File: src/rtl/uart_tx_device.sv
// -----------------------------------------------------------------------------
// uart_tx_device
// Buffered serial transmitter on the CPU device bus. Writes to offset 1 push a
// byte into a TX FIFO; a bit-timed FSM sends the bytes on tx as 8N1 frames, or
// as 8E1 frames when parity is enabled. There is a registered read port with a
// 1-cycle latency.
//
// Register map (word offset = address[1:0]):
//   0 : device ID (RO)
//   1 : TX data, data_in[7:0] (WO)
//   2 : status (RO; reading it clears overflow)
//   3 : bit divisor (RW; 0 behaves as 1)
//
// Optional feature macro: UART_TX_PARITY_EN
//   When defined, each frame carries an even-parity bit after the data bits.
//   Status bit [4] reads 1 in this build.
//
// Ports:
//   clock        in   CPU clock; all state changes on the rising edge
//   reset        in   asynchronous reset, active low
//   write_enable in   bus write strobe
//   address      in   16-bit bus word address
//   data_in      in   16-bit write data
//   data_out     out  16-bit registered read data (0 when not decoded)
//   tx           out  serial line, idle high
//   busy         out  FSM active or FIFO non-empty
// -----------------------------------------------------------------------------
module uart_tx_device #(
    parameter logic [15:0] BASE_ADDR  = 16'h0010,
    parameter logic [15:0] CLOCK_DIV  = 16'd737,
    parameter int          FIFO_DEPTH = 16,
    parameter logic [15:0] DEVICE_ID  = 16'h0002
) (
    input  logic        clock,
    input  logic        reset,
    input  logic        write_enable,
    input  logic [15:0] address,
    input  logic [15:0] data_in,
    output logic [15:0] data_out,
    output logic        tx,
    output logic        busy
);

    localparam int AW = $clog2(FIFO_DEPTH);

`ifdef UART_TX_PARITY_EN
    localparam logic PARITY_PRESENT = 1'b1;
`else
    localparam logic PARITY_PRESENT = 1'b0;
`endif

    typedef enum logic [2:0] {
        ST_IDLE,
        ST_START,
        ST_DATA,
        ST_PARITY,
        ST_STOP
    } state_t;

    state_t      r_state;
    logic [7:0]  r_fifo [FIFO_DEPTH];
    logic [AW:0] r_wrPtr;
    logic [AW:0] r_rdPtr;
    logic [15:0] r_dataOut;
    logic [15:0] r_divisor;
    logic [15:0] r_bitDiv;
    logic [15:0] r_timer;
    logic [7:0]  r_shift;
    logic [2:0]  r_bitIdx;
    logic        r_parity;
    logic        r_overflow;
    logic        r_tx;

    logic [AW:0] w_count;
    logic [8:0]  w_countWide;
    logic [4:0]  w_countField;
    logic        w_empty;
    logic        w_full;
    logic        w_hit;
    logic [1:0]  w_offset;
    logic        w_wrData;
    logic        w_push;
    logic        w_pop;
    logic        w_rdStatus;
    logic [15:0] w_divEff;
    logic [7:0]  w_popData;
    logic [15:0] w_status;

    // The pointers carry an extra MSB, so full and empty differ even though both
    // have equal low pointer bits.
    assign w_count      = r_wrPtr - r_rdPtr;
    assign w_empty      = (w_count == '0);
    assign w_full       = (w_count == (AW+1)'(FIFO_DEPTH));
    assign w_countWide  = 9'(w_count);
    assign w_countField = (w_countWide > 9'd31) ? 5'd31 : w_countWide[4:0];

    assign w_hit      = (address[15:2] == BASE_ADDR[15:2]);
    assign w_offset   = address[1:0];
    assign w_wrData   = write_enable && w_hit && (w_offset == 2'd1);
    assign w_push     = w_wrData && !w_full;
    assign w_rdStatus = !write_enable && w_hit && (w_offset == 2'd2);

    // A byte leaves the FIFO when the FSM is idle, or when a stop bit ends and
    // more data is waiting. In that case the next frame follows without a gap.
    assign w_pop     = !w_empty &&
                       ((r_state == ST_IDLE) || ((r_state == ST_STOP) && (r_timer == '0)));
    assign w_divEff  = (r_divisor == '0) ? 16'd1 : r_divisor;
    assign w_popData = r_fifo[r_rdPtr[AW-1:0]];

    assign w_status = {3'b000, w_countField, 3'b000, PARITY_PRESENT,
                       r_overflow, w_full, w_empty, busy};

    assign data_out = r_dataOut;
    assign tx       = r_tx;
    assign busy     = (r_state != ST_IDLE) || !w_empty;

    // FIFO storage has no reset. A reset clears the pointers, and that discards
    // the contents.
    always_ff @(posedge clock) begin
        if (w_push) begin
            r_fifo[r_wrPtr[AW-1:0]] <= data_in[7:0];
        end
    end

    // Bus side: registered read data, divisor register, write pointer and the
    // sticky overflow flag. A status read captures overflow before clearing it.
    always_ff @(posedge clock or negedge reset) begin
        if (!reset) begin
            r_dataOut  <= '0;
            r_divisor  <= CLOCK_DIV;
            r_overflow <= 1'b0;
            r_wrPtr    <= '0;
        end else begin
            r_dataOut <= '0;
            if (!write_enable && w_hit) begin
                case (w_offset)
                    2'd0:    r_dataOut <= DEVICE_ID;
                    2'd2:    r_dataOut <= w_status;
                    2'd3:    r_dataOut <= r_divisor;
                    default: r_dataOut <= '0;
                endcase
            end
            if (write_enable && w_hit && (w_offset == 2'd3)) begin
                r_divisor <= data_in;
            end
            if (w_wrData && w_full) begin
                r_overflow <= 1'b1;
            end else if (w_rdStatus) begin
                r_overflow <= 1'b0;
            end
            if (w_push) begin
                r_wrPtr <= r_wrPtr + 1'b1;
            end
        end
    end

    // Serializer. The divisor is latched only when a frame starts, so a divisor
    // write never changes the bit time of the frame in progress.
    always_ff @(posedge clock or negedge reset) begin
        if (!reset) begin
            r_state  <= ST_IDLE;
            r_rdPtr  <= '0;
            r_bitDiv <= 16'd1;
            r_timer  <= '0;
            r_shift  <= '0;
            r_bitIdx <= '0;
            r_parity <= 1'b0;
            r_tx     <= 1'b1;
        end else if (w_pop) begin
            r_rdPtr  <= r_rdPtr + 1'b1;
            r_shift  <= w_popData;
            r_parity <= ^w_popData;
            r_bitDiv <= w_divEff;
            r_timer  <= w_divEff - 16'd1;
            r_tx     <= 1'b0;
            r_state  <= ST_START;
        end else begin
            case (r_state)
                ST_IDLE: begin
                    r_tx <= 1'b1;
                end
                ST_START: begin
                    if (r_timer == '0) begin
                        r_timer  <= r_bitDiv - 16'd1;
                        r_tx     <= r_shift[0];
                        r_bitIdx <= '0;
                        r_state  <= ST_DATA;
                    end else begin
                        r_timer <= r_timer - 16'd1;
                    end
                end
                ST_DATA: begin
                    if (r_timer == '0) begin
                        r_timer <= r_bitDiv - 16'd1;
                        if (r_bitIdx == 3'd7) begin
`ifdef UART_TX_PARITY_EN
                            r_tx    <= r_parity;
                            r_state <= ST_PARITY;
`else
                            r_tx    <= 1'b1;
                            r_state <= ST_STOP;
`endif
                        end else begin
                            r_bitIdx <= r_bitIdx + 3'd1;
                            r_shift  <= r_shift >> 1;
                            r_tx     <= r_shift[1];
                        end
                    end else begin
                        r_timer <= r_timer - 16'd1;
                    end
                end
                ST_PARITY: begin
                    if (r_timer == '0) begin
                        r_timer <= r_bitDiv - 16'd1;
                        r_tx    <= 1'b1;
                        r_state <= ST_STOP;
                    end else begin
                        r_timer <= r_timer - 16'd1;
                    end
                end
                ST_STOP: begin
                    if (r_timer == '0) begin
                        r_state <= ST_IDLE;
                    end else begin
                        r_timer <= r_timer - 16'd1;
                    end
                end
                default: begin
                    r_tx    <= 1'b1;
                    r_state <= ST_IDLE;
                end
            endcase
        end
    end

endmodule
File: config.mk
export PLATFORM = asap7
export DESIGN_NAME = uart_tx_device
export DESIGN_NICKNAME = d
export VERILOG_FILES = /design/src/rtl/uart_tx_device.sv
export SDC_FILE = /design/constraint.sdc
export NUM_CORES = 1
export LEC_CHECK = 0
export BUFFER_PORTS_ARGS = -buffer_cell BUFx2_ASAP7_75t_R
export CORE_MARGIN = 2.5
export CORE_UTILIZATION = 25
export CORNER = BC
export DETAILED_ROUTE_END_ITERATION = 12
export REMOVE_ABC_BUFFERS = 1
export SYNTH_ARGS = -nofsm -noshare
export SYNTH_HDL_FRONTEND = slang
export SYNTH_SLANG_ARGS = --single-unit
File: constraint.sdc
# times in ps, capacitances in fF
create_clock -name clock -period 789 [get_ports clock]
set_input_delay 39.45 -clock clock [delete_from_list [all_inputs] [get_ports clock]]
set_output_delay 39.45 -clock clock [all_outputs]
set_load 1 [all_outputs]
## Word-level counts from Yosys, hierarchy flattened

Memory sizes are Yosys's and may differ from the RTL's.
Cells that the tools add are included.

| storage, ports and cells | value |
|---|---|
| bits of input ports | 35 |
| bits in registers | 90 |
| output and inout bits | 18 |
| bits in writable memories | 128 |
| logic and storage cells | 106 |
| memories | 1 |

| cells by class | value |
|---|---|
| add/subtract/negate cells | 7 |
| eq/ne operators | 22 |
| bitwise gates (word level) | 1 |
| reductions and logical operators | 31 |
| magnitude comparators | 1 |
| muxes and demuxes | 32 |

Memory list:

| memory | words | bits a word | read ports | clocked after Yosys merged registers in | write ports | line | text |
|---|---|---|---|---|---|---|---|
| r_fifo | 16 | 8 | 1 | 0 | 1 | 61 | `logic [7:0] r_fifo [FIFO_DEPTH];` |

Operators with widths:

| cell | count |
|---|---|
| two-way mux 16 bit | 5 |
| case mux 16 bit (3 select lines) | 1 |
| subtractor 16 x 1 -> 16 bit, second input constant | 3 |
| zero test 16 bit | 2 |
| two-way mux 8 bit | 4 |
| case mux 16 bit (2 select lines) | 1 |
| two-way mux 3 bit | 8 |
| inequality test 3 bit, second input constant | 5 |
| case mux 3 bit (5 select lines) | 1 |
| equality test 14 x 3 -> 1 bit, second input constant | 1 |
| inequality test 2 bit, second input constant | 6 |
| adder 5 x 1 -> 5 bit, second input constant | 2 |
| logical AND 1 bit | 9 |
| two-way mux 1 bit | 9 |
| nonzero test 2 bit | 4 |
| equality test 3 x 2 -> 1 bit, second input constant | 2 |
| equality test 3 bit, second input constant | 2 |
| case mux 3 bit (2 select lines) | 1 |
| AND reduction 6 bit | 1 |
| nonzero test 3 bit | 2 |
| equality test 5 bit, second input constant | 1 |
| > comparator 5 bit, second input constant | 1 |
| zero test 5 bit | 1 |
| two-way mux 5 bit | 1 |
| other kinds (17) | 21 |

## Depth between registers and ports, before layout

| depth | value |
|---|---|
| word-level depth | 6 |
| gate-level depth with buffers | 13 |
| depth with buffers taken out | 10 |

## Worst setup path after synthesis

Ideal clock, no wire load.

| path | value |
|---|---|
| path type | reg2reg |
| start | register r_rdPtr[1] |
| end | register r_wrPtr[4] |
| cell stages (with the launch flop) | 12 |
| slack | 454.2 ps |
| arrival | 320.1 ps |
| setup time | 14.7 ps |
| buffers on the path | 2 |
| clock period less this slack | 334.8 ps |
| data required time | 774.3 ps |
| cells stage by stage | DFFASRHQNx1 > INVx1 > BUFx2 > FAx1 > XNOR2x2 > XNOR2x2 > OR3x1 > AOI21x1 > AOI211x1 > BUFx3 > NAND2x1 > XOR2x2 |

| on the way | value |
|---|---|
| cells in the longest elaborated chain, start to end | 4 |

Ends and longest elaborated chain:

| item | line | text |
|---|---|---|
| start: declaration | 63 | `logic [AW:0] r_rdPtr;` |
| start signal: assignment | 170 | `r_rdPtr <= r_rdPtr + 1'b1;` |
| subtractor 5 bit | 91 | `assign w_count = r_wrPtr - r_rdPtr;` |
| equality test 5 bit | 93 | `assign w_full = (w_count == (AW+1)'(FIFO_DEPTH));` |
| zero test 1 bit | 100 | `assign w_push = w_wrData && !w_full;` |
| logical AND 1 bit | 100 |  |
| end signal: assignment | 152 | `r_wrPtr <= r_wrPtr + 1'b1;` |
| end: declaration | 62 | `logic [AW:0] r_wrPtr;` |

No other way between the ends.
A chain may end at the register's enable or synchronous reset.

## Worst setup path in the final report

| path | value |
|---|---|
| start | register r_rdPtr[1] |
| end | register r_timer[1] |

| on the way | value |
|---|---|
| cells in the longest elaborated chain, start to end | 6 |
| elaborated cells on any way between the ends | 8 |
| those cells by class | add/sub (1); eq/ne (1); mux (1); reduce/logical (5) |

Ends and longest elaborated chain:

| item | line | text |
|---|---|---|
| subtractor 5 bit * | 91 |  |
| zero test 5 bit * | 92 | `assign w_empty = (w_count == '0);` |
| zero test 1 bit * | 105 | `assign w_pop = !w_empty &&` |
| logical AND 1 bit * | 105 |  |
| inequality test 3 bit (no source line) or nonzero test 3 bit (tied branches) | n/a |  |
| AND reduction 2 bit (no source line) | n/a |  |
| end signal: assignment | 174 | `r_timer <= w_divEff - 16'd1;` |
| end signal: assignment | 184 | `r_timer <= r_bitDiv - 16'd1;` |
| end signal: assignment | 189 | `r_timer <= r_timer - 16'd1;` |
| end: declaration | 67 | `logic [15:0] r_timer;` |

Mark *: on every way between the ends. The rest lies on a longest branch, timed or not.

==> report_table.html <==
<table>
<tr><th>Metric</th><th>Value</th></tr>
<tr><th colspan="2">Final layout</th></tr>
<tr><td>Layout overhead on the synthesized area</td><td>8.37%</td></tr>
<tr><td>Leading cell types in the layout, fill and taps excluded</td><td>217 x NAND2x1_ASAP7_75t_R, 152 x OA21x2_ASAP7_75t_R, 128 x DFFHQNx1_ASAP7_75t_R</td></tr>
<tr><td>Finished Core Util</td><td>27.4%</td></tr>
<tr><td>Antenna diode count</td><td>0</td></tr>
<tr><td>Fraction of final layout cells sized beyond drive strength 1</td><td>32.8%</td></tr>
<tr><td>Fill cell instance count of the final layout</td><td>2960</td></tr>
<tr><td>Final nets</td><td>1428</td></tr>
<tr><td>Leading cell type in the layout, fill and taps excluded</td><td>NAND2x1_ASAP7_75t_R</td></tr>
<tr><td>Layout Cell Area excl Fill</td><td>189 µm²</td></tr>
<tr><th colspan="2">Worst setup path</th></tr>
<tr><td>Cell class contributing the biggest share of worst-path delay</td><td>buffers and inverters</td></tr>
<tr><td>Slack of the worst reg-to-reg path</td><td>252 ps</td></tr>
<tr><td>Worst stage delay on the critical path</td><td>90 ps</td></tr>
<tr><td>Critical Path Slowest Stage Cell</td><td>INVx1_ASAP7_75t_R</td></tr>
<tr><td>Worst-path fanout max</td><td>49</td></tr>
<tr><td>Required time of the worst setup path</td><td>837 ps</td></tr>
<tr><td>Arrival time of data at the critical path endpoint</td><td>585 ps</td></tr>
<tr><td>Kind of start point of the critical path</td><td>register</td></tr>
<tr><td>CP Buf/Inv Count</td><td>3</td></tr>
<tr><td>Nature of the critical path endpoint</td><td>register</td></tr>
<tr><td>Critical path class</td><td>register to register</td></tr>
<tr><td>Sequence of cells on the critical path</td><td>BUFx3 &gt; INVx1 &gt; FAx1 &gt; XNOR2x2 &gt; XNOR2x2 &gt; OR3x1 &gt; AO21x1 &gt; OAI21x1 &gt; BUFx3 &gt; OA211x2 &gt; OA31x2</td></tr>
<tr><th colspan="2">Floorplan</th></tr>
<tr><td>Floorplan die height</td><td>31.4 µm</td></tr>
<tr><td>X dimension of the die</td><td>31.4 µm</td></tr>
<tr><td>Row count</td><td>97</td></tr>
<tr><td>Number of primary I/O pins</td><td>53</td></tr>
<tr><td>Die area</td><td>987 µm²</td></tr>
<tr><td>Area of the core</td><td>690 µm²</td></tr>
<tr><td>Initial core utilization</td><td>25.3%</td></tr>
<tr><th colspan="2">Synth</th></tr>
<tr><td>Synth Flop Type</td><td>DFFHQNx1_ASAP7_75t_R</td></tr>
<tr><td>Async set-or-reset flop fraction in the synthesized netlist</td><td>41.3%</td></tr>
<tr><td>Post-Synthesis Cells</td><td>1305</td></tr>
<tr><td>Ys Warns</td><td>1</td></tr>
<tr><td>Number of register bits inferred by synthesis</td><td>218</td></tr>
<tr><td>Share of the synthesized area in the top cell type</td><td>21.4%</td></tr>
<tr><td>Share of the yosys chip area belonging to registers</td><td>40.9%</td></tr>
<tr><td>Syn avg cell area</td><td>0.134 µm²</td></tr>
<tr><td>Cell Area, Synth</td><td>175 µm²</td></tr>
<tr><td>Cell types with the largest area share after synthesis</td><td>DFFHQNx1_ASAP7_75t_R 21%, DFFASRHQNx1_ASAP7_75t_R 20%, NAND2x1_ASAP7_75t_R 11%, OA21x2_ASAP7_75t_R 8.9%, OA211x2_ASAP7_75t_R 5.0%</td></tr>
<tr><td>Distinct cell type count after synthesis</td><td>40</td></tr>
<tr><td>Synth area leader</td><td>DFFHQNx1_ASAP7_75t_R</td></tr>
<tr><th colspan="2">STA</th></tr>
<tr><td>Rel. slew slack</td><td>41.8%</td></tr>
<tr><td>Number of pins with negative max-slew slack in the final report</td><td>0</td></tr>
<tr><td>Number of failing setup endpoints in the final timing report</td><td>0</td></tr>
<tr><td>Actual slew at the worst max-slew pin</td><td>186 ps</td></tr>
<tr><td>Final critical-path share of the clock period</td><td>68.1%</td></tr>
<tr><td>Unrepaired setup endpoints after global routing</td><td>false</td></tr>
<tr><td>Timing-limited maximum frequency</td><td>1.86 GHz</td></tr>
<tr><td>Final hold violation count</td><td>0</td></tr>
<tr><td>Post-route clock skew</td><td>5.59 ps</td></tr>
<tr><td>Minimum period implied by the final worst setup slack</td><td>537 ps</td></tr>
<tr><th colspan="2">Clock network</th></tr>
<tr><td>Maximum buffer depth of the clock tree</td><td>3</td></tr>
<tr><td>Number of hold buffers added after cts</td><td>19</td></tr>
<tr><td>Sink count of the clock tree</td><td>218</td></tr>
<tr><td>Number of instances resized during post-cts repair</td><td>0</td></tr>
<tr><td>Clock latency at the later pin of the worst-skew pair</td><td>62 ps</td></tr>
<tr><td>Clock buffers created by TritonCTS</td><td>13</td></tr>
<tr><td>Root Driver</td><td>BUFx8_ASAP7_75t_R</td></tr>
<tr><td>Count of buffers added by post-CTS timing repair for setup</td><td>0</td></tr>
<tr><td>TritonCTS clock tree</td><td>done</td></tr>
<tr><td>Level count of the clock H-tree</td><td>1</td></tr>
<tr><td>Clock transition time at the flip-flop clock pins of the worst setup and hold paths</td><td>15 ps</td></tr>
<tr><th colspan="2">Drt</th></tr>
<tr><td>DR DRC count</td><td>0</td></tr>
<tr><td>Antenna-violating nets left</td><td>0</td></tr>
<tr><td>DR vias/cell</td><td>7.28</td></tr>
<tr><td>Number of vias in the routed layout</td><td>11.9k</td></tr>
<tr><td>Iter 0 DRT Violations</td><td>277</td></tr>
<tr><td>Wire length per cell after detailed routing</td><td>2.41 µm</td></tr>
<tr><td>First-pass iteration count of the detailed router</td><td>4</td></tr>
<tr><td>Final Routed Wirelength</td><td>3.95 mm</td></tr>
<tr><th colspan="2">Placed design</th></tr>
<tr><td>Total of buffers placed on input and output ports</td><td>52</td></tr>
<tr><td>Placed Area</td><td>183 µm²</td></tr>
<tr><td>Final weighted congestion of routability-driven global placement</td><td>0.562</td></tr>
<tr><td>DP HPWL</td><td>2.72 mm</td></tr>
<tr><th colspan="2">Global route</th></tr>
<tr><td>Maximum number of pins on one net before global-route repair</td><td>66</td></tr>
<tr><td>Total routing usage reported by global routing</td><td>4.59%</td></tr>
<tr><td>Total global routing overflow</td><td>0</td></tr>
<tr><td>Via count of the first global-routing pass</td><td>10.5k</td></tr>
<tr><td>Wire length of the first global-routing pass</td><td>5.91 mm</td></tr>
<tr><th colspan="2">Pwr</th></tr>
<tr><td>PD cells</td><td>3740 nW/µm²</td></tr>
<tr><td>Static leakage</td><td>124 nW</td></tr>
<tr><td>Maximum vdd drop</td><td>2160 µV</td></tr>
<tr><th colspan="2">Run status</th></tr>
<tr><td>Outcome</td><td>finished, final reports clean</td></tr>
<tr><th colspan="2">Run</th></tr>
<tr><td># Max-Cap Violations</td><td>0</td></tr>
<tr><th colspan="2">Worst hold path</th></tr>
<tr><td>Kind of path behind the tightest hold check</td><td>input port to async pin</td></tr>
</table>
## per-stage QoR
step           total power [mW]  cells  hold slack, ps  setup TNS [ps]  setup WS (ps)
6_report                  0.708   1641            3.34               0            252
2_1_floorplan             0.391   1299            13.7           -18.0          -16.1
3_5_place_dp              0.405   1601            41.4               0            259
5_1_grt                   0.723   1641           0.277               0            235
3_3_place_gp              0.405   1601            41.2               0            264
4_1_cts                   0.711   1641           0.205               0            251
## kinds of logic after synthesis
family,synth area share [%]
AND/OR/NAND/NOR,22.1
AO/OA/AOI/OAI,24.5
buffers and inverters,7.29
flip-flops,40.9
XOR/XNOR,4.96
adder cells (fa/ha/maj),0.267
other,0.0251
## worst register-to-register path: stages (launching register included)
cell                     delay [ps]
DFFASRHQNx1_ASAP7_75t_R          40
BUFx3_ASAP7_75t_R                36
INVx1_ASAP7_75t_R                99
FAx1_ASAP7_75t_R                 58
XNOR2x2_ASAP7_75t_R              31
XNOR2x2_ASAP7_75t_R              26
OR3x1_ASAP7_75t_R                24
AO21x1_ASAP7_75t_R               41
OAI21x1_ASAP7_75t_R              71
BUFx3_ASAP7_75t_R                47
OA211x2_ASAP7_75t_R              30
OA31x2_ASAP7_75t_R               19
## registers in the layout, summed over array words and instances, names as in the netlist, 5 cells and up
register / flops
r_fifo: 128
r_bitDiv: 16
r_shift: 8
r_divisor: 16
data_out: 16
r_wrPtr: 5
r_rdPtr: 5
r_timer: 16
## path summary, 6_finish.rpt
path	startpoint	endpoint	cells after the start
min reg2reg	r_bitDiv[15]	r_bitDiv[15]	1
max reg2reg	r_rdPtr[1]	r_timer[1]	11
min in group clock	data_in[15]	r_divisor[15]	3
max in group asynchronous	reset	tx	3
min	reset	data_out[5]	2
max	r_rdPtr[1]	r_timer[1]	11
## Yosys cell counts (all sizes together), types with 13 or more instances
master	instances
OA211	75
AO21	71
AO211	13
AO221	14
XNOR2	42
AND4	14
OR3	44
INV	126
AND3	76
AOI21	22
BUF	95
NOR2	13
AND2	37
DFFHQN	128
DFFASRHQN	90
NAND2	217
OA21	152
## final cells by class
cell class              count  area [µm²]  share of cell area [%]
clock buffers              19        4.67                    2.47
clock inverters             2       0.365                   0.193
inverters                 126        5.53                    2.92
multi-input cells         865        90.3                    47.8
flip-flops and latches    218        71.4                    37.8
well taps                 243        7.09                    3.75
tie cells                  90        3.94                    2.08
repair buffers             78        5.79                    3.06
## power by group
group	switching (mW)	internal, mW
sequential	0.000466	0.373
combinational	0.0154	0.00610
clock	0.149	0.163
total	0.165	0.542
## routing by layer
layer	part of all wire [%]	up-vias	wire, µm	GRT usage (%)
M5	2.7	2	107	0.923
M6	0	0	0	0
M7	0	-	0	0
M3	47	561	1840	8.84
M1	-	4502	-	-
M4	7.9	62	310	1.05
M2	43	6820	1690	11.5
Note: power is estimated with default switching activity, not from simulation.
